This design was run with modified .lib files in place of the original ASAP7 PDK's. Gate delays, capacitances and power were changed (see the excerpt below), so these are not the results of the original ASAP7. The PDK's .lef, .gds and wire RC files are unchanged.

$ cat src/rtl/pipe_ctrl_pkg.sv
// Shared types and constants for the pipeline hazard/redirect controller.
// Optional performance counters are enabled by defining PIPE_PERF_EN.
package pipe_ctrl_pkg;

    typedef enum logic [1:0] {
        RUN           = 2'd0,
        MEM_WAIT      = 2'd1,
        TRAP_FLUSH    = 2'd2,
        TRAP_REDIRECT = 2'd3
    } pipe_state_e;

    typedef enum logic {
        CAUSE_EXT      = 1'b0,
        CAUSE_MEM_TOUT = 1'b1
    } trap_cause_e;

    // Canonical NOP (addi x0, x0, 0) loaded into flushed pipeline buffers.
    localparam logic [31:0] NOP_INST = 32'h00000013;

endpackage

$ cat src/rtl/pipe_perf_cnt.sv
// Wrap-around event counters for stalls, flushes and trap entries.
// Instantiated by pipe_ctrl only when PIPE_PERF_EN is defined.
module pipe_perf_cnt #(
    parameter int CNT_W = 32
) (
    input  logic             clk,
    input  logic             rst,
    input  logic             stall_ev,
    input  logic             flush_ev,
    input  logic             trap_ev,
    output logic [CNT_W-1:0] stall_cnt,
    output logic [CNT_W-1:0] flush_cnt,
    output logic [CNT_W-1:0] trap_cnt
);

    always_ff @(posedge clk) begin
        if (rst) begin
            stall_cnt <= '0;
            flush_cnt <= '0;
            trap_cnt  <= '0;
        end else begin
            if (stall_ev) stall_cnt <= stall_cnt + 1'b1;
            if (flush_ev) flush_cnt <= flush_cnt + 1'b1;
            if (trap_ev)  trap_cnt  <= trap_cnt + 1'b1;
        end
    end

endmodule

$ cat src/rtl/pipe_ctrl.sv
// Hazard and redirect controller for the 3-stage F / DE / W pipeline.
// Define PIPE_PERF_EN to add the stall/flush/trap performance counters.
module pipe_ctrl
    import pipe_ctrl_pkg::*;
#(
    parameter int XLEN     = 32,
    parameter int MAX_WAIT = 16,
    parameter int CNT_W    = 32
) (
    input  logic            clk,
    input  logic            rst,
    input  logic            br_taken_d,
    input  logic [XLEN-1:0] br_target_d,
    input  logic            mret_d,
    input  logic [XLEN-1:0] mepc,
    input  logic            dmem_busy,
    input  logic            trap_req,
    input  logic [XLEN-1:0] trap_vec,
    output logic            stall_pc,
    output logic            stall_fd,
    output logic            flush_fd,
    output logic            flush_dw,
    output logic            pc_redirect,
    output logic [XLEN-1:0] pc_target,
    output logic            trap_ack,
    output logic            trap_cause,
    output pipe_state_e     dbg_state
`ifdef PIPE_PERF_EN
    ,
    output logic [CNT_W-1:0] stall_cnt,
    output logic [CNT_W-1:0] flush_cnt,
    output logic [CNT_W-1:0] trap_cnt
`endif
);

    localparam int WAIT_W = $clog2(MAX_WAIT + 1);
    localparam logic [WAIT_W-1:0] WAIT_MAX  = WAIT_W'(MAX_WAIT);
    localparam logic [WAIT_W-1:0] WAIT_LAST = WAIT_W'(MAX_WAIT - 1);

    pipe_state_e       state;
    logic [WAIT_W-1:0] wait_cnt;
    trap_cause_e       cause_q;

    logic            br_any;
    logic [XLEN-1:0] br_tgt;

    // mret wins over a branch resolved in the same cycle.
    assign br_any = mret_d | br_taken_d;
    assign br_tgt = mret_d ? mepc : br_target_d;

    assign dbg_state = state;

    always_ff @(posedge clk) begin
        if (rst) begin
            state    <= RUN;
            wait_cnt <= '0;
            cause_q  <= CAUSE_EXT;
        end else begin
            case (state)
                RUN: begin
                    if (dmem_busy) begin
                        state    <= MEM_WAIT;
                        wait_cnt <= WAIT_W'(1);
                    end else if (trap_req) begin
                        state   <= TRAP_FLUSH;
                        cause_q <= CAUSE_EXT;
                    end
                end
                MEM_WAIT: begin
                    if (!dmem_busy) begin
                        state    <= RUN;
                        wait_cnt <= '0;
                    end else begin
                        if (wait_cnt != WAIT_MAX) wait_cnt <= wait_cnt + 1'b1;
                        if (wait_cnt >= WAIT_LAST) begin
                            state   <= TRAP_FLUSH;
                            cause_q <= CAUSE_MEM_TOUT;
                        end
                    end
                end
                TRAP_FLUSH: begin
                    state <= TRAP_REDIRECT;
                end
                TRAP_REDIRECT: begin
                    state    <= RUN;
                    wait_cnt <= '0;
                end
                default: begin
                    state <= RUN;
                end
            endcase
        end
    end

    always_comb begin
        stall_pc    = 1'b0;
        stall_fd    = 1'b0;
        flush_fd    = 1'b0;
        flush_dw    = 1'b0;
        pc_redirect = 1'b0;
        pc_target   = '0;
        trap_ack    = 1'b0;
        trap_cause  = 1'b0;
        case (state)
            RUN: begin
                if (dmem_busy) begin
                    stall_pc = 1'b1;
                    stall_fd = 1'b1;
                end else if (!trap_req && br_any) begin
                    flush_fd    = 1'b1;
                    pc_redirect = 1'b1;
                    pc_target   = br_tgt;
                end
            end
            MEM_WAIT: begin
                // On the release cycle the D/E stage unfreezes, so its branch is acted on now.
                if (dmem_busy) begin
                    stall_pc = 1'b1;
                    stall_fd = 1'b1;
                end else if (br_any) begin
                    flush_fd    = 1'b1;
                    pc_redirect = 1'b1;
                    pc_target   = br_tgt;
                end
            end
            TRAP_FLUSH: begin
                flush_fd = 1'b1;
                flush_dw = 1'b1;
                stall_pc = 1'b1;
            end
            TRAP_REDIRECT: begin
                pc_redirect = 1'b1;
                pc_target   = trap_vec;
                trap_ack    = 1'b1;
                trap_cause  = cause_q;
            end
            default: begin
                stall_pc = 1'b0;
            end
        endcase
    end

`ifdef PIPE_PERF_EN
    pipe_perf_cnt #(
        .CNT_W(CNT_W)
    ) u_perf (
        .clk      (clk),
        .rst      (rst),
        .stall_ev (stall_fd),
        .flush_ev (flush_fd),
        .trap_ev  (trap_ack),
        .stall_cnt(stall_cnt),
        .flush_cnt(flush_cnt),
        .trap_cnt (trap_cnt)
    );
`endif

endmodule

$ cat config.mk
export PLATFORM = asap7
export DESIGN_NAME = pipe_ctrl
export DESIGN_NICKNAME = d
export VERILOG_FILES = /design/src/rtl/pipe_ctrl_pkg.sv /design/src/rtl/pipe_perf_cnt.sv /design/src/rtl/pipe_ctrl.sv
export SDC_FILE = /design/constraint.sdc
export NUM_CORES = 1
export LEC_CHECK = 0
export ABC_CLOCK_PERIOD_IN_PS = 760
export BUFFER_PORTS_ARGS = -buffer_cell BUFx2_ASAP7_75t_R
export CAP_MARGIN = 20
export CORE_UTILIZATION = 39
export CORNER = WC
export CTS_BUF_LIST = BUFx4_ASAP7_75t_R BUFx8_ASAP7_75t_R BUFx16f_ASAP7_75t_R
export CTS_CLUSTER_SIZE = 40
export DETAILED_ROUTE_END_ITERATION = 8
export PLACE_DENSITY = 0.86
export SETUP_SLACK_MARGIN = 15.0
export SLEW_MARGIN = 25
export SYNTH_ARGS = -nofsm -noshare
export SYNTH_HDL_FRONTEND = slang
export SYNTH_SLANG_ARGS = --single-unit
export WC_NLDM_LIB_FILES = /design/modified/asap7sc7p5t_AO_RVT_SS_nldm_211120.lib /design/modified/asap7sc7p5t_INVBUF_RVT_SS_nldm_220122.lib /design/modified/asap7sc7p5t_OA_RVT_SS_nldm_211120.lib /design/modified/asap7sc7p5t_SIMPLE_RVT_SS_nldm_211120.lib /design/modified/asap7sc7p5t_SEQ_RVT_SS_nldm_220123.lib
$ cat constraint.sdc
# times in ps, capacitances in fF
create_clock -name clk -period 760 [get_ports clk]
set_input_delay 228 -clock clk [delete_from_list [all_inputs] [get_ports clk]]
set_output_delay 228 -clock clk [all_outputs]
set_load 3 [all_outputs]
$ cat asap7_excerpts/config.mk
# From asap7/config.mk (excerpt)
# The design's config.mk overrides what is set with ?=.
export DONT_USE_CELLS          = *x1p*_ASAP7* *xp*_ASAP7*
export DONT_USE_CELLS          += SDF* ICG*
export IO_PLACER_H             ?= M4
export IO_PLACER_V             ?= M5
export MIN_ROUTING_LAYER       ?= M2
export MIN_CLK_ROUTING_LAYER   ?= M4
export MAX_ROUTING_LAYER       ?= M7
$ cat asap7_excerpts/tech.lef
# From asap7/lef/asap7_tech_1x_201209.lef (excerpt)
LAYER M1
  TYPE ROUTING ;
  DIRECTION VERTICAL ;
  PITCH 0.036 ;
  WIDTH 0.018 ;
END M1
LAYER M2
  TYPE ROUTING ;
  DIRECTION HORIZONTAL ;
  WIDTH 0.018 ;
  PITCH 0.045 0.036 ;
END M2
LAYER M3
  TYPE ROUTING ;
  DIRECTION VERTICAL ;
  PITCH 0.036 ;
  WIDTH 0.018 ;
END M3
LAYER M4
  TYPE ROUTING ;
  DIRECTION HORIZONTAL ;
  PITCH 0.048 ;
  WIDTH 0.024 ;
END M4
LAYER M5
  TYPE ROUTING ;
  DIRECTION VERTICAL ;
  PITCH 0.048 ;
  WIDTH 0.024 ;
END M5
LAYER M6
  TYPE ROUTING ;
  DIRECTION HORIZONTAL ;
  PITCH 0.064 ;
  WIDTH 0.032 ;
END M6
LAYER M7
  TYPE ROUTING ;
  DIRECTION VERTICAL ;
  PITCH 0.064 ;
  WIDTH 0.032 ;
  TYPE ROUTING ;
  DIRECTION VERTICAL ;
END M7
# From asap7/lef/asap7sc7p5t_28_R_1x_220121a.lef (excerpt)
SITE asap7sc7p5t
  CLASS CORE ;
  SIZE 0.054 BY 0.270 ;
END asap7sc7p5t
$ cat asap7_excerpts/setRC.tcl
# From asap7/setRC.tcl (excerpt)
# kohm/um and fF/um, for estimates until the routed wires are extracted.
set_layer_rc -layer M2 -resistance 4.62311E-02 -capacitance 1.84542E-01
set_layer_rc -layer M3 -resistance 3.63251E-02 -capacitance 1.53955E-01
set_layer_rc -layer M4 -resistance 2.03083E-02 -capacitance 1.89434E-01
set_layer_rc -layer M5 -resistance 1.93005E-02 -capacitance 1.71593E-01
set_layer_rc -layer M6 -resistance 1.18619E-02 -capacitance 1.76146E-01
set_layer_rc -layer M7 -resistance 1.25311E-02 -capacitance 1.47030E-01
set_wire_rc -signal -resistance 3.23151E-02 -capacitance 1.73323E-01
set_wire_rc -clock -resistance 5.13971E-02 -capacitance 1.44549E-01
$ cat asap7_excerpts/modified/cells.lib
/* Modified .lib (not the original ASAP7 values) */
/* An excerpt, not the whole library; the values are the modified ones that the flow read. Cells:
   for some kinds of gate, the type with the most total area after synthesis of the first run. It
   also covers part of the worst setup path after layout of the first run. Some of that path's arcs
   have their delay table, with only the index points near the path's slews and loads. Where several
   tables fit an arc's edges, the slowest sets its delay; tables that set no delay on this path are
   left out. Further tables are examples, with their first few index points only. All files have the
   units and conditions of the first. Everything else is left out. */
/* /design/modified/asap7sc7p5t_AO_RVT_SS_nldm_211120.lib (modified) */
library (asap7sc7p5t_AO_RVT_SS_nldm_211120) {
  delay_model : table_lookup;
  capacitive_load_unit (1,ff);
  leakage_power_unit : "1pW";
  time_unit : "1ps";
  voltage_unit : "1V";
  nom_voltage : 0.63;
  lu_table_template (delay_template_7x7_x1) {
    variable_1 : input_net_transition;
    variable_2 : total_output_net_capacitance;
  }
  power_lut_template (power_template_7x7_x1) {
    variable_1 : input_transition_time;
    variable_2 : total_output_net_capacitance;
  }
  cell (AO32x1_ASAP7_75t_R) {
    area : 0.11664;
    leakage_power () {
      value : 1073.78;
    }
    pin (Y) {
      direction : output;
      function : "(A1 * A2 * A3) + (B1 * B2)";
      timing () {
        related_pin : "B1";
        timing_sense : positive_unate;
        timing_type : combinational;
        when : "(A1 * A2 * !A3 * B2)";
        cell_rise (delay_template_7x7_x1) {
          index_1 ("10, 20, 40");
          index_2 ("0.72, 1.44");
          values ( \
            "38.2576, 45.1794", \
            "41.863, 48.651", \
            "48.9671, 55.7463" \
          );
        }
      }
      internal_power () {
        related_pin : "B2";
        when : "(!A1 * !A2 * !A3 * B1)";
        rise_power (power_template_7x7_x1) {
          index_1 ("5, 10");
          index_2 ("0.72, 1.44, 2.88");
          values ( \
            "0.103018, 0.106196, 0.109345", \
            "0.101262, 0.104573, 0.107748" \
          );
        }
      }
    }
    pin (A1) {
      direction : input;
      capacitance : 0.602402;
      rise_capacitance : 0.598697;
      fall_capacitance : 0.602402;
    }
    pin (A2) {
      direction : input;
      capacitance : 0.493882;
      rise_capacitance : 0.493882;
      fall_capacitance : 0.490422;
    }
    pin (A3) {
      direction : input;
      capacitance : 0.556189;
      rise_capacitance : 0.556189;
      fall_capacitance : 0.551261;
    }
    pin (B1) {
      direction : input;
      capacitance : 0.535856;
      rise_capacitance : 0.535856;
      fall_capacitance : 0.535553;
    }
    pin (B2) {
      direction : input;
      capacitance : 0.481291;
      rise_capacitance : 0.481291;
      fall_capacitance : 0.475886;
    }
  }
}
/* /design/modified/asap7sc7p5t_INVBUF_RVT_SS_nldm_220122.lib (modified) */
library (asap7sc7p5t_INVBUF_RVT_SS_nldm_211120) {
  lu_table_template (delay_template_7x7_x1) {
    variable_1 : input_net_transition;
    variable_2 : total_output_net_capacitance;
  }
  cell (BUFx2_ASAP7_75t_R) {
    area : 0.0729;
    leakage_power () {
      value : 1357.85;
    }
    pin (Y) {
      direction : output;
      function : "A";
    }
    pin (A) {
      direction : input;
      capacitance : 0.58754;
      rise_capacitance : 0.58754;
      fall_capacitance : 0.587395;
    }
  }
  cell (BUFx3_ASAP7_75t_R) {
    area : 0.08748;
    pin (Y) {
      direction : output;
      function : "A";
      timing () {
        related_pin : "A";
        timing_sense : positive_unate;
        timing_type : combinational;
        cell_rise (delay_template_7x7_x1) {
          index_1 ("20, 40, 80");
          index_2 ("2.88, 5.76, 11.52");
          values ( \
            "38.2876, 46.5892, 62.2734", \
            "46.6557, 54.92, 70.5931", \
            "58.8792, 67.3618, 83.1546" \
          );
        }
      }
    }
    pin (A) {
      direction : input;
      capacitance : 0.68174;
      rise_capacitance : 0.681681;
      fall_capacitance : 0.68174;
    }
  }
  cell (BUFx4f_ASAP7_75t_R) {
    area : 0.11664;
    pin (Y) {
      direction : output;
      function : "A";
      timing () {
        related_pin : "A";
        timing_sense : positive_unate;
        timing_type : combinational;
        cell_rise (delay_template_7x7_x1) {
          index_1 ("5, 10");
          index_2 ("2.88, 5.76, 11.52");
          values ( \
            "28.8077, 35.3188, 47.3089", \
            "30.972, 37.4851, 49.4729" \
          );
        }
      }
    }
    pin (A) {
      direction : input;
      capacitance : 1.10039;
      rise_capacitance : 1.10039;
      fall_capacitance : 1.09947;
    }
  }
  cell (BUFx6f_ASAP7_75t_R) {
    area : 0.1458;
    pin (Y) {
      direction : output;
      function : "A";
      timing () {
        related_pin : "A";
        timing_sense : positive_unate;
        timing_type : combinational;
        cell_rise (delay_template_7x7_x1) {
          index_1 ("40, 80");
          index_2 ("2.88, 5.76, 11.52");
          values ( \
            "40.5223, 45.1504, 53.5323", \
            "52.0344, 56.9036, 65.4045" \
          );
        }
      }
    }
    pin (A) {
      direction : input;
      capacitance : 1.29832;
      rise_capacitance : 1.29832;
      fall_capacitance : 1.2969;
    }
  }
  cell (INVx1_ASAP7_75t_R) {
    area : 0.04374;
    leakage_power () {
      value : 721.301;
    }
    pin (Y) {
      direction : output;
      function : "!A";
      timing () {
        related_pin : "A";
        timing_sense : negative_unate;
        timing_type : combinational;
        cell_rise (delay_template_7x7_x1) {
          index_1 ("5, 10");
          index_2 ("0.72, 1.44, 2.88");
          values ( \
            "13.9104, 20.4726, 33.4302", \
            "16.3877, 22.9951, 35.9675" \
          );
        }
      }
    }
    pin (A) {
      direction : input;
      capacitance : 0.578766;
      rise_capacitance : 0.578766;
      fall_capacitance : 0.578112;
    }
  }
}
/* /design/modified/asap7sc7p5t_OA_RVT_SS_nldm_211120.lib (modified) */
library (asap7sc7p5t_OA_RVT_SS_nldm_211120) {
  lu_table_template (delay_template_7x7_x1) {
    variable_1 : input_net_transition;
    variable_2 : total_output_net_capacitance;
  }
  cell (OA211x2_ASAP7_75t_R) {
    area : 0.11664;
    leakage_power () {
      value : 1077.47;
    }
    pin (Y) {
      direction : output;
      function : "(A1 * B * C) + (A2 * B * C)";
      timing () {
        related_pin : "A1";
        timing_sense : positive_unate;
        timing_type : combinational;
        cell_rise (delay_template_7x7_x1) {
          index_1 ("5, 10");
          index_2 ("1.44, 2.88, 5.76");
          values ( \
            "58.6425, 68.7555, 85.6838", \
            "60.7932, 70.8813, 87.8301" \
          );
        }
      }
    }
    pin (A1) {
      direction : input;
      capacitance : 0.660676;
      rise_capacitance : 0.657079;
      fall_capacitance : 0.660676;
    }
    pin (A2) {
      direction : input;
      capacitance : 0.702848;
      rise_capacitance : 0.702848;
      fall_capacitance : 0.702191;
    }
    pin (B) {
      direction : input;
      capacitance : 0.532815;
      rise_capacitance : 0.532815;
      fall_capacitance : 0.525505;
    }
    pin (C) {
      direction : input;
      capacitance : 0.547728;
      rise_capacitance : 0.547728;
      fall_capacitance : 0.537673;
    }
  }
}
/* /design/modified/asap7sc7p5t_SIMPLE_RVT_SS_nldm_211120.lib (modified) */
library (asap7sc7p5t_SIMPLE_RVT_SS_nldm_211120) {
  lu_table_template (delay_template_7x7_x1) {
    variable_1 : input_net_transition;
    variable_2 : total_output_net_capacitance;
  }
  power_lut_template (power_template_7x7_x1) {
    variable_1 : input_transition_time;
    variable_2 : total_output_net_capacitance;
  }
  cell (AND2x2_ASAP7_75t_R) {
    area : 0.08748;
    leakage_power () {
      value : 1242.15;
    }
    pin (Y) {
      direction : output;
      function : "(A * B)";
      internal_power () {
        related_pin : "B";
        rise_power (power_template_7x7_x1) {
          index_1 ("5, 10");
          index_2 ("1.44, 2.88");
          values ( \
            "0.258257, 0.26951", \
            "0.255099, 0.265606" \
          );
        }
      }
    }
    pin (A) {
      direction : input;
      capacitance : 0.465396;
      rise_capacitance : 0.465396;
      fall_capacitance : 0.45464;
    }
    pin (B) {
      direction : input;
      capacitance : 0.510004;
      rise_capacitance : 0.509484;
      fall_capacitance : 0.510004;
    }
  }
  cell (AND4x2_ASAP7_75t_R) {
    area : 0.11664;
    pin (Y) {
      direction : output;
      function : "(A * B * C * D)";
      timing () {
        related_pin : "B";
        timing_sense : positive_unate;
        timing_type : combinational;
        cell_rise (delay_template_7x7_x1) {
          index_1 ("10, 20");
          index_2 ("1.44, 2.88, 5.76");
          values ( \
            "64.5441, 73.8829, 89.0557", \
            "67.4997, 76.8168, 92.0046" \
          );
        }
      }
    }
    pin (A) {
      direction : input;
      capacitance : 0.573995;
      rise_capacitance : 0.573569;
      fall_capacitance : 0.573995;
    }
    pin (B) {
      direction : input;
      capacitance : 0.530551;
      rise_capacitance : 0.530551;
      fall_capacitance : 0.520633;
    }
    pin (C) {
      direction : input;
      capacitance : 0.526777;
      rise_capacitance : 0.526777;
      fall_capacitance : 0.515916;
    }
    pin (D) {
      direction : input;
      capacitance : 0.545157;
      rise_capacitance : 0.545157;
      fall_capacitance : 0.533061;
    }
  }
  cell (NAND2x1_ASAP7_75t_R) {
    area : 0.08748;
    leakage_power () {
      value : 540.547;
    }
    pin (Y) {
      direction : output;
      function : "(!A) + (!B)";
      timing () {
        related_pin : "A";
        timing_sense : negative_unate;
        timing_type : combinational;
        cell_rise (delay_template_7x7_x1) {
          index_1 ("5, 10, 20");
          index_2 ("0.72, 1.44");
          values ( \
            "15.851, 20.8772", \
            "17.5921, 22.6614", \
            "21.3383, 26.3768" \
          );
        }
      }
    }
    pin (A) {
      direction : input;
      capacitance : 1.12838;
      rise_capacitance : 1.12838;
      fall_capacitance : 1.08875;
    }
    pin (B) {
      direction : input;
      capacitance : 1.12782;
      rise_capacitance : 1.12771;
      fall_capacitance : 1.12782;
    }
  }
  cell (NOR2x2_ASAP7_75t_R) {
    area : 0.1458;
    leakage_power () {
      value : 2109.95;
    }
    pin (Y) {
      direction : output;
      function : "(!A * !B)";
      timing () {
        related_pin : "A";
        timing_sense : negative_unate;
        timing_type : combinational;
        cell_rise (delay_template_7x7_x1) {
          index_1 ("5, 10");
          index_2 ("1.44, 2.88");
          values ( \
            "22.2381, 29.7615", \
            "24.8233, 32.399" \
          );
        }
      }
    }
    pin (A) {
      direction : input;
      capacitance : 2.24456;
      rise_capacitance : 2.18059;
      fall_capacitance : 2.24456;
    }
    pin (B) {
      direction : input;
      capacitance : 2.38975;
      rise_capacitance : 2.38975;
      fall_capacitance : 2.38663;
    }
  }
  cell (OR2x2_ASAP7_75t_R) {
    area : 0.08748;
    pin (Y) {
      direction : output;
      function : "(A) + (B)";
      timing () {
        related_pin : "A";
        timing_sense : positive_unate;
        timing_type : combinational;
        cell_rise (delay_template_7x7_x1) {
          index_1 ("5, 10, 20");
          index_2 ("1.44, 2.88, 5.76");
          values ( \
            "42.1425, 50.7146, 66.2295", \
            "45.1846, 53.7487, 69.3124", \
            "50.9488, 59.4908, 75.0172" \
          );
        }
      }
    }
    pin (A) {
      direction : input;
      capacitance : 0.487225;
      rise_capacitance : 0.478582;
      fall_capacitance : 0.487225;
    }
    pin (B) {
      direction : input;
      capacitance : 0.501426;
      rise_capacitance : 0.501426;
      fall_capacitance : 0.500389;
    }
  }
  cell (OR3x1_ASAP7_75t_R) {
    area : 0.08748;
    leakage_power () {
      value : 865.253;
    }
    pin (Y) {
      direction : output;
      function : "(A) + (B) + (C)";
    }
    pin (A) {
      direction : input;
      capacitance : 0.565654;
      rise_capacitance : 0.565654;
      fall_capacitance : 0.564892;
    }
    pin (B) {
      direction : input;
      capacitance : 0.52623;
      rise_capacitance : 0.519438;
      fall_capacitance : 0.52623;
    }
    pin (C) {
      direction : input;
      capacitance : 0.526767;
      rise_capacitance : 0.517565;
      fall_capacitance : 0.526767;
    }
  }
  cell (XNOR2x1_ASAP7_75t_R) {
    area : 0.17496;
    leakage_power () {
      value : 1894.47;
    }
    pin (Y) {
      direction : output;
      function : "(A * B) + (!A * !B)";
      timing () {
        related_pin : "A";
        timing_sense : positive_unate;
        timing_type : combinational;
        when : "B";
        cell_rise (delay_template_7x7_x1) {
          index_1 ("5, 10, 20");
          index_2 ("0.72, 1.44");
          values ( \
            "31.8064, 35.6388", \
            "33.4232, 37.1666", \
            "37.292, 40.8974" \
          );
        }
      }
    }
    pin (A) {
      direction : input;
      capacitance : 1.51848;
      rise_capacitance : 1.50545;
      fall_capacitance : 1.51848;
    }
    pin (B) {
      direction : input;
      capacitance : 1.52809;
      rise_capacitance : 1.52181;
      fall_capacitance : 1.52809;
    }
  }
}
/* /design/modified/asap7sc7p5t_SEQ_RVT_SS_nldm_220123.lib (modified) */
library (asap7sc7p5t_SEQ_RVT_SS_nldm_220123) {
  lu_table_template (delay_template_7x7) {
    variable_1 : input_net_transition;
    variable_2 : total_output_net_capacitance;
  }
  power_lut_template (passive_power_template_7x1) {
    variable_1 : input_transition_time;
  }
  cell (DFFHQNx1_ASAP7_75t_R) {
    area : 0.2916;
    leakage_power () {
      value : 2298.22;
    }
    pin (QN) {
      direction : output;
      function : "IQN";
      timing () {
        related_pin : "CLK";
        timing_sense : non_unate;
        timing_type : rising_edge;
        cell_rise (delay_template_7x7) {
          index_1 ("5, 10");
          index_2 ("0.72, 1.44, 2.88");
          values ( \
            "74.405, 82.6575, 96.1705", \
            "76.3565, 84.6034, 98.1229" \
          );
        }
      }
    }
    pin (CLK) {
      direction : input;
      capacitance : 0.576163;
      rise_capacitance : 0.576071;
      fall_capacitance : 0.576163;
      internal_power () {
        when : "(!D * !QN)";
        fall_power (passive_power_template_7x1) {
          index_1 ("5, 10");
          values ( \
            "0.595719, 0.592943" \
          );
        }
      }
    }
    pin (D) {
      direction : input;
      capacitance : 0.676897;
      rise_capacitance : 0.676897;
      fall_capacitance : 0.669068;
    }
    ff (IQN,IQNN) {
      clocked_on : "CLK";
      next_state : "!D";
    }
  }
}
Results with the modified .lib:
======== Word level (Yosys, flattened, before mapping) ========
Index checks and enable logic that the tools add are counted.
word-level totals
  register bits after elaboration ......... 8
  input port bits ......................... 102
  output and inout bits ................... 41
  word-level logic and storage cells ...... 59
operators by class
  $add $sub $neg .......................... 1
  $lt $le $gt $ge ......................... 1
  eq/ne operators ......................... 12
  mux-type cells .......................... 32
  bitwise logic cells ..................... 1
  reduce and logical (&&, ||, !) cells .... 9
operators by type and width
  cell                 number
  $mux 32              5
  $pmux 32 s3          1
  $mux 5               3
  $pmux 5 s3           1
  $mux 1               13
  $ne 2x2->1 const B   5
  $ne 3x3->1 const B   3
  $mux 2               4
  $pmux 2 s4           1
  $pmux 1 s3           2
  $add 5x1->5 const B  1
  $ge 5x4->1 const B   1
  $ne 5x5->1 const B   1
  $reduce_and 5->1     1
  $eq 2x2->1 const B   2
  $pmux 1 s2           2
  $reduce_and 3->1     1
  $reduce_bool 3->1    1
  $eq 2x1->1 const B   1
  $logic_not 2->1      1
  $reduce_and 2->1     1
  $reduce_bool 2->1    1
  $reduce_or 2->1      1
  $logic_and 1x1->1    1
  2 further kinds      2

======== Logic depth before layout (Yosys ltp) ========
Gate-level depths: netlist of the first run.
  word-level depth ........................ 5
  depth in mapped cells ................... 5
  mapped depth without buffers ............ 5

======== Least setup slack after synthesis of the first run ========
No wires, ideal clock.
  path type ............................... input-to-output
  from .................................... input mret_d
  to ...................................... output pc_target[10]
  arrival ................................. 473.7 ps
  data required time ...................... 532.0 ps
  slack ................................... 58.3 ps
  stages on the path ...................... 4
  buffers on the path ..................... 1
  cells stage by stage .................... OR2x2 -> AND4x2 -> BUFx6f -> AO32x1
between the ends
  longest elaborated chain between the ends .. 5
  elaborated cells on any way between the ends .. 8
  those cells by class .................... mux (6); bitwise (1); reduce/logical (1)
ends and longest elaborated chain
  item               RTL line          RTL
  start, declared    pipe_ctrl.sv:14   input logic mret_d,
  $or 1x1->1         pipe_ctrl.sv:48   assign br_any = mret_d | br_taken_d;
  $logic_and 1x1->1  pipe_ctrl.sv:109  end else if (!trap_req && br_any) begin
  $mux 32            pipe_ctrl.sv:109
  $mux 32            pipe_ctrl.sv:106  if (dmem_busy) begin
  $pmux 32 s3 (*)    pipe_ctrl.sv:104  case (state)
  end, declared      pipe_ctrl.sv:24   output logic [XLEN-1:0] pc_target,
Every way passes the cells marked *; elsewhere a longest branch is shown, timed or not.

======== Final worst setup path of the first run ========
  from .................................... input br_taken_d
  to ...................................... output pc_target[28]
between the ends
  longest elaborated chain between the ends .. 5
  elaborated cells on any way between the ends .. 7
  those cells by class .................... mux (5); bitwise (1); reduce/logical (1)
ends and longest elaborated chain
  item               RTL line          RTL
  start, declared    pipe_ctrl.sv:12   input logic br_taken_d,
  $or 1x1->1 (*)     pipe_ctrl.sv:48
  $logic_and 1x1->1  pipe_ctrl.sv:109
  $mux 32            pipe_ctrl.sv:109
  $mux 32            pipe_ctrl.sv:106
  $pmux 32 s3 (*)    pipe_ctrl.sv:104
Marked as above.

======== Use of the excerpt's cells after synthesis of the first run ========
cells by type
  cell type         number  area (µm²)
  AO32x1            32      3.732
  AND2x2            36      3.149
  DFFHQNx1          8       2.333
  BUFx2             12      0.875
  BUFx6f            4       0.583
  OR3x1             5       0.437
  INVx1             8       0.350
  NAND2x1           4       0.350
  OA211x2           3       0.350
  OR2x2             3       0.262
  XNOR2x1           1       0.175
  NOR2x2            1       0.146
  AND4x2            1       0.117
  BUFx4f            1       0.117
  other types (11)  56      5.380
  total             175     18.356

======== Worst setup path after layout of the first run, arc by arc ========
Extracted parasitics: loads include the wires, and delays are computed at the effective capacitance, not at the whole load.
start of the path
  path type ............................... input-to-output
  arrival at the input port ............... 228.0 ps
arc by arc
  cell type  arc      transitions   input wire delay (ps)  input slew (ps)  load capacitance (fF)  arc delay (ps)
  BUFx4f     A to Y   rise to rise  0.1                    0.3              0.78                   22.0
  OR2x2      A to Y   rise to rise  0.1                    11.5             0.58                   40.9
  AND4x2     B to Y   rise to rise  0.0                    18.1             3.37                   78.8
  BUFx6f     A to Y   rise to rise  0.2                    52.7             6.73                   50.1
  BUFx12f    A to Y   rise to rise  0.4                    29.0             5.67                   36.2
  AO32x1     B1 to Y  rise to rise  0.5                    17.6             0.98                   43.4
  BUFx3      A to Y   rise to rise  0.1                    29.5             3.20                   43.1
end of the path
  arrival ................................. 544.2 ps
  data required time ...................... 532.0 ps
  slack ................................... -12.2 ps

Results with the modified .lib:
==> impl_metrics.json, run 1 <==
{
  "run_status": "complete, but fails checks",
  "violations": "setup timing",
  "crit_path_start_kind": "input pin",
  "crit_arrival_ps": 544,
  "yosys_warnings": 1,
  "grt_pass1_vias": 2419,
  "grtUsagem3_pct": 20.7,
  "synth_fa_ha_area_share_pct": 0,
  "avgSynthCellArea_um2": 0.105,
  "final_nets": 425,
  "drive_gt1_share_pct": 67.3,
  "m4_length_um": 101,
  "clock_skew_ps": 2.57,
  "finish.instance_area_um2": 31.9,
  "placed_area_um2": 29.8,
  "gp_congestion": 0.569,
  "use_m2_pct": 22.9,
  "root_buffer": "BUFx4",
  "m4_usage_pct": 3.65,
  "routedWlPerCell_um": 2.03,
  "vias_per_cell": 6.85,
  "synth_flop_cell": "DFFHQNx1",
  "power_leakage_nw": 318,
  "cts_tree": "built",
  "drc_errors": 0,
  "seq_area_frac_synth_pct": 12.7,
  "path_class": "in2out",
  "synthSimpleGateAreaFrac_pct": 30.0,
  "cp.required_ps": 532,
  "synthDistinctLibCells": 25,
  "overflow": 0,
  "pin_count": 143,
  "fmax_mhz": 1290,
  "finalHoldViolations": 0,
  "clk_latency_ps": 85,
  "p_total_mw": 0.0628,
  "synth_compound_area_share_pct": 44.4,
  "p_per_area_nw_per_um2": 1960,
  "post-route-period-util_pct": 102,
  "wl_um": 752,
  "synth_top_area_cell": "AO32x1",
  "grt_max_degree": 38,
  "pre_cts_ws_ps": -26.4,
  "final.fill_count": 278,
  "syn_area_um2": 18.4,
  "netlist.area_leader.share_pct": 20.3,
  "ys_ff_latch": 8,
  "synth_cells": 175,
  "initial_core_util_pct": 40.0,
  "areaGrowthSynthToFinish_pct": 74.0,
  "dp.final_hpwl_um": 573,
  "clock_path_buffers": 2,
  "die_area_um2": 78.5,
  "wl_m2_um": 232,
  "cts_buffers": 3,
  "synth_xor_area_share_pct": 0.953,
  "cap_violations": 0,
  "rsz0062_at_grt": "yes",
  "row_count": 25,
  "die_w_um": 8.86,
  "first_pass_iters": 4,
  "fin_crit_ps": 772,
  "antenna_cells": 0,
  "track_usage_pct": 11.2,
  "drv_slew": 0,
  "grt_pass1_wl_um": 1120,
  "worstMarginPinSlew_ps": 147,
  "wl_m3_um": 336,
  "numPortBuffers": 142,
  "hold_path.class": "reg2reg",
  "postRouteAntennaNets": 0,
  "final.setup.worst_slack_ps": -12.2,
  "synth_common_cells": "36 x AND2x2, 36 x AO21x1, 32 x AO32x1, 12 x BUFx2",
  "fin_hold_ws_ps": 131,
  "die_y_um": 8.86,
  "clkTransAtPathRegs_ps": 26,
  "drt_iter0_drc": 46,
  "synth_comb_area_leader": "compound AO/OA/AOI/OAI gates",
  "busiest_layer": "M2",
  "finalSetupViolCount": 26,
  "ys_top_cells_by_area": "AO32x1 20%, AND2x2 17%, AO21x1 17%",
  "relSlewSlack_pct": 54.1,
  "ys_async_sr_fraction_pct": 0,
  "core_area_um2": 45.9,
  "cts.sinks": 8,
  "vdd_drop_max_uv": 562,
  "h-tree-depth": 1,
  "synth_nets": 277,
  "final.setup.tns_ps": -141,
  "num_vias": 2541,
  "endpoint_kind": "output port",
  "cp_max_fo": 7
}
## state kept, by name, indices dropped and copies added, names as in the netlist
| name | cells |
|---|---|
| cause_q | 1 |
| wait_cnt | 5 |
| dbg_state | 2 |
## cell type report
type	instances	area [µm²]	area share, %
clock buffers	3	0.306	0.958
inverters	11	0.671	2.10
multi-input cells	139	13.8	43.3
flip-flops and latches	8	2.33	7.30
well taps	50	1.46	4.56
repair buffers	160	13.3	41.8
## metrics by stage
stage                     util [%]  instances
after floorplan                  -        175
after global placement        64.9        362
after detailed placement      64.9        362
after CTS                     69.0        370
after global routing          69.6        371
final                         69.6        371
## path summary, 6_finish.rpt
path,start,to,slack [ps],cells after the start
worst max-delay path,br_taken_d,pc_target[28],-12,7
worst min-delay path,cause_q,cause_q,131,3
worst max register to register,dbg_state[0],wait_cnt[2],291,5
worst min register to register,cause_q,cause_q,131,3
## metal layers
| layer | vias to the layer above | part of all wire, % |
|---|---|---|
| M1 | 949 | - |
| M5 | 0 | 11 |
| M2 | 1236 | 31 |
| M3 | 262 | 45 |
| M7 | - | 0 |
| M6 | 0 | 0 |
| M4 | 94 | 13 |
## what timing repair did
action	in CTS	in global routing
pin swaps	11	7
gates resized for setup	42	4
cloned	4	1
endpoints found under the setup margin	34	34
hold buffers	0	0
setup buffers	1	0
## power by group
group / internal [mW] / switching (mW)
clock network: 0.00629 / 0.00376
logic: 0.0229 / 0.0155
registers: 0.0134 / 0.000635
## worst max-delay path: stages
cell and delay [ps]:
BUFx4f 22, OR2x2 41, AND4x2 79, BUFx6f 50
BUFx12f 36, AO32x1 43, BUFx3 43
## cells in the final DEF, fill, tap and decap left out, drive strengths merged, types with 3 or more instances in the layout
master	instances
BUF	163
AND2	36
AO21	36
AO32	32
INV	11
DFFHQN	8
NAND2	6
OR3	5
AOI21	5
OR4	4
OR2	4
OA211	3
## logic make-up (layout without fill, tap and decap cells)
group,after synthesis,count (layout)
buffers and inverters,28,174
AO/OA/AOI/OAI,79,79
flip-flops,8,8
AND/OR/NAND/NOR,59,59
XOR/XNOR,1,1
Power figures use the tool's default switching activity.
==> run 2: changes to the inputs <==
--- a/config.mk
+++ b/config.mk
@@ -5,7 +5,7 @@
 export SDC_FILE = /design/constraint.sdc
 export NUM_CORES = 1
 export LEC_CHECK = 0
-export ABC_CLOCK_PERIOD_IN_PS = 760
+export ABC_CLOCK_PERIOD_IN_PS = 870
 export BUFFER_PORTS_ARGS = -buffer_cell BUFx2_ASAP7_75t_R
 export CAP_MARGIN = 20
 export CORE_UTILIZATION = 39
==> constraint.sdc (replaced) <==
# times in ps, capacitances in fF
create_clock -name clk -period 870 [get_ports clk]
set_input_delay 261 -clock clk [delete_from_list [all_inputs] [get_ports clk]]
set_output_delay 261 -clock clk [all_outputs]
set_load 3 [all_outputs]
Results with the modified .lib:
==> run 2 against run 1 <==
Compared with the run above:
- the flow now finishes without violations
- combinational power down 20%
- non-clock buffer count down 7
- cell count down 1.9%
- critical endpoint is now pc_target[25]
- largest power group unchanged
==> impl_metrics.json, run 2 (same netlist as run 1, synthesis figures left out) <==
{
  "worstMarginPinSlew_ps": 138,
  "fmax_mhz": 1180,
  "pre_cts_ws_ps": 16.4,
  "hold_depth": 3,
  "pin_count": 143,
  "grt_pass1_wl_um": 1050,
  "p_sw_mw": 0.0167,
  "clkTransAtPathRegs_ps": 25,
  "final.setup.worst_slack_ps": 20.4,
  "finalHoldViolations": 0,
  "root_buffer": "BUFx4",
  "cts_buffers": 3,
  "num_vias": 2440,
  "wl_um": 694,
  "relSlewSlack_pct": 57.0,
  "cp.required_ps": 609,
  "hold_buffers": 0,
  "cts.sinks": 8,
  "rsz0062_at_grt": "yes",
  "final_nets": 418,
  "cap_violations": 0,
  "track_usage_pct": 10.5,
  "initial_core_util_pct": 40.0,
  "r2r_setup_slack_ps": 443,
  "path_common_cell": "BUFx2",
  "finalSetupViolCount": 0,
  "grt_max_degree": 31,
  "vias_per_cell": 6.70,
  "drt_iter0_drc": 31,
  "cts_tree": "built",
  "pwr-share-clk_pct": 16.9,
  "numPortBuffers": 142,
  "drc_errors": 0,
  "antenna_cells": 0,
  "r2r-end": "wait_cnt[4]",
  "crit_chain": "BUFx2 > OR2x2 > AND4x2 > BUFx12f > AO32x1 > BUFx2",
  "row_count": 25,
  "clock_skew_ps": 2.67,
  "p_per_area_nw_per_um2": 1720,
  "clk_latency_ps": 85,
  "clock_path_buffers": 2,
  "drive_gt1_share_pct": 66.2,
  "fin_hold_ws_ps": 130,
  "cts_setup_buffers": 0,
  "postRouteAntennaNets": 0,
  "grt_pass1_vias": 2267,
  "die_w_um": 8.86,
  "layout_commonest_cell": "BUFx2",
  "final.setup.tns_ps": 0,
  "areaGrowthSynthToFinish_pct": 64.7,
  "rr_worst_depth": 4,
  "p_int_mw": 0.0351,
  "core_area_um2": 45.9,
  "post-route-period-util_pct": 97.7,
  "largest_register_ffs": 5,
  "crit_path_max_incr_delay_ps": 87,
  "pwr-share-comb_pct": 59.5,
  "min-delay-start": "cause_q",
  "first_pass_iters": 4,
  "vdd_drop_max_uv": 412,
  "reg2reg_from": "dbg_state[0]",
  "crit_arrival_ps": 589,
  "hold_end": "cause_q",
  "crit_path_start_kind": "input pin",
  "regMostFlops": "wait_cnt",
  "seq_power_share_pct": 23.6,
  "path_class": "in2out",
  "die_y_um": 8.86,
  "cp_max_fo": 24,
  "power_leakage_nw": 280,
  "cts_resized": 0,
  "crit_slowest_cell": "AND4x2",
  "routedWlPerCell_um": 1.91,
  "hold_path.class": "reg2reg",
  "endpoint_kind": "output port",
  "final_cell_mix": "145 x BUFx2, 36 x AND2x2, 36 x AO21x1, 32 x AO32x1, 8 x DFFHQNx1",
  "run_status": "finished, final reports clean",
  "gp_congestion": 0.569,
  "die_area_um2": 78.5,
  "fin_crit_ps": 850,
  "overflow": 0,
  "p_sw_share_pct": 32.1,
  "h-tree-depth": 1,
  "dp.final_hpwl_um": 583,
  "drv_slew": 0
}
## run 2: how the worst max path moves through the flow
stage / from / endpoint / depth (start not counted)
after detailed placement: mret_d / pc_target[3] / 6
after floorplan: mret_d / pc_target[10] / 4
after global routing: mret_d / pc_target[25] / 6
after global placement: mret_d / pc_target[6] / 6
after CTS: mret_d / pc_target[3] / 6
final: mret_d / pc_target[25] / 6
## run 2: layout make-up
class	count	area, µm²
Clock buffer	3	0.306
Fill cell	277	15.7
Inverter	11	0.627
Multi-Input combinational cell	139	13.8
Sequential cell	8	2.33
Tap cell	50	1.46
Timing Repair Buffer	153	11.7
## run 2: power groups by stage
| stage | clock (mW) | combinational, mW | sequential (mW) |
|---|---|---|---|
| final | 0.00878 | 0.0310 | 0.0123 |
| after global routing | 0.00930 | 0.0319 | 0.0123 |
| after CTS | 0.00888 | 0.0307 | 0.0123 |
| after detailed placement | 0 | 0.0307 | 0.0127 |
| after global placement | 0 | 0.0305 | 0.0127 |
| after floorplan | 0 | 0.0193 | 0.0126 |
## run 2: stage by stage
step | utilization, % | area [µm²] | std cells | power, mW
2_1_floorplan | - | 18.4 | 175 | 0.0319
3_3_place_gp | 64.9 | 29.8 | 361 | 0.0432
3_5_place_dp | 64.9 | 29.8 | 361 | 0.0434
4_1_cts | 65.6 | 30.1 | 364 | 0.0519
5_1_grt | 65.8 | 30.2 | 364 | 0.0535
6_report | 65.8 | 30.2 | 364 | 0.0521
## run 2: critical path, delay by kind of cell
family	cells	cell delay (ps)
buffers and inverters	3	134
AOI/OAI and AO/OA	1	50
and+or+nand+nor	2	137
## run 2: routing by layer
metal  up-vias  wire, µm  global-route usage, %
M4          86       102                   3.75
M2        1178       222                   22.4
M5           0        73                   7.03
M3         241       294                   18.2
M1         935         -                      -
M6           0         0                      0
M7           -         0                      0
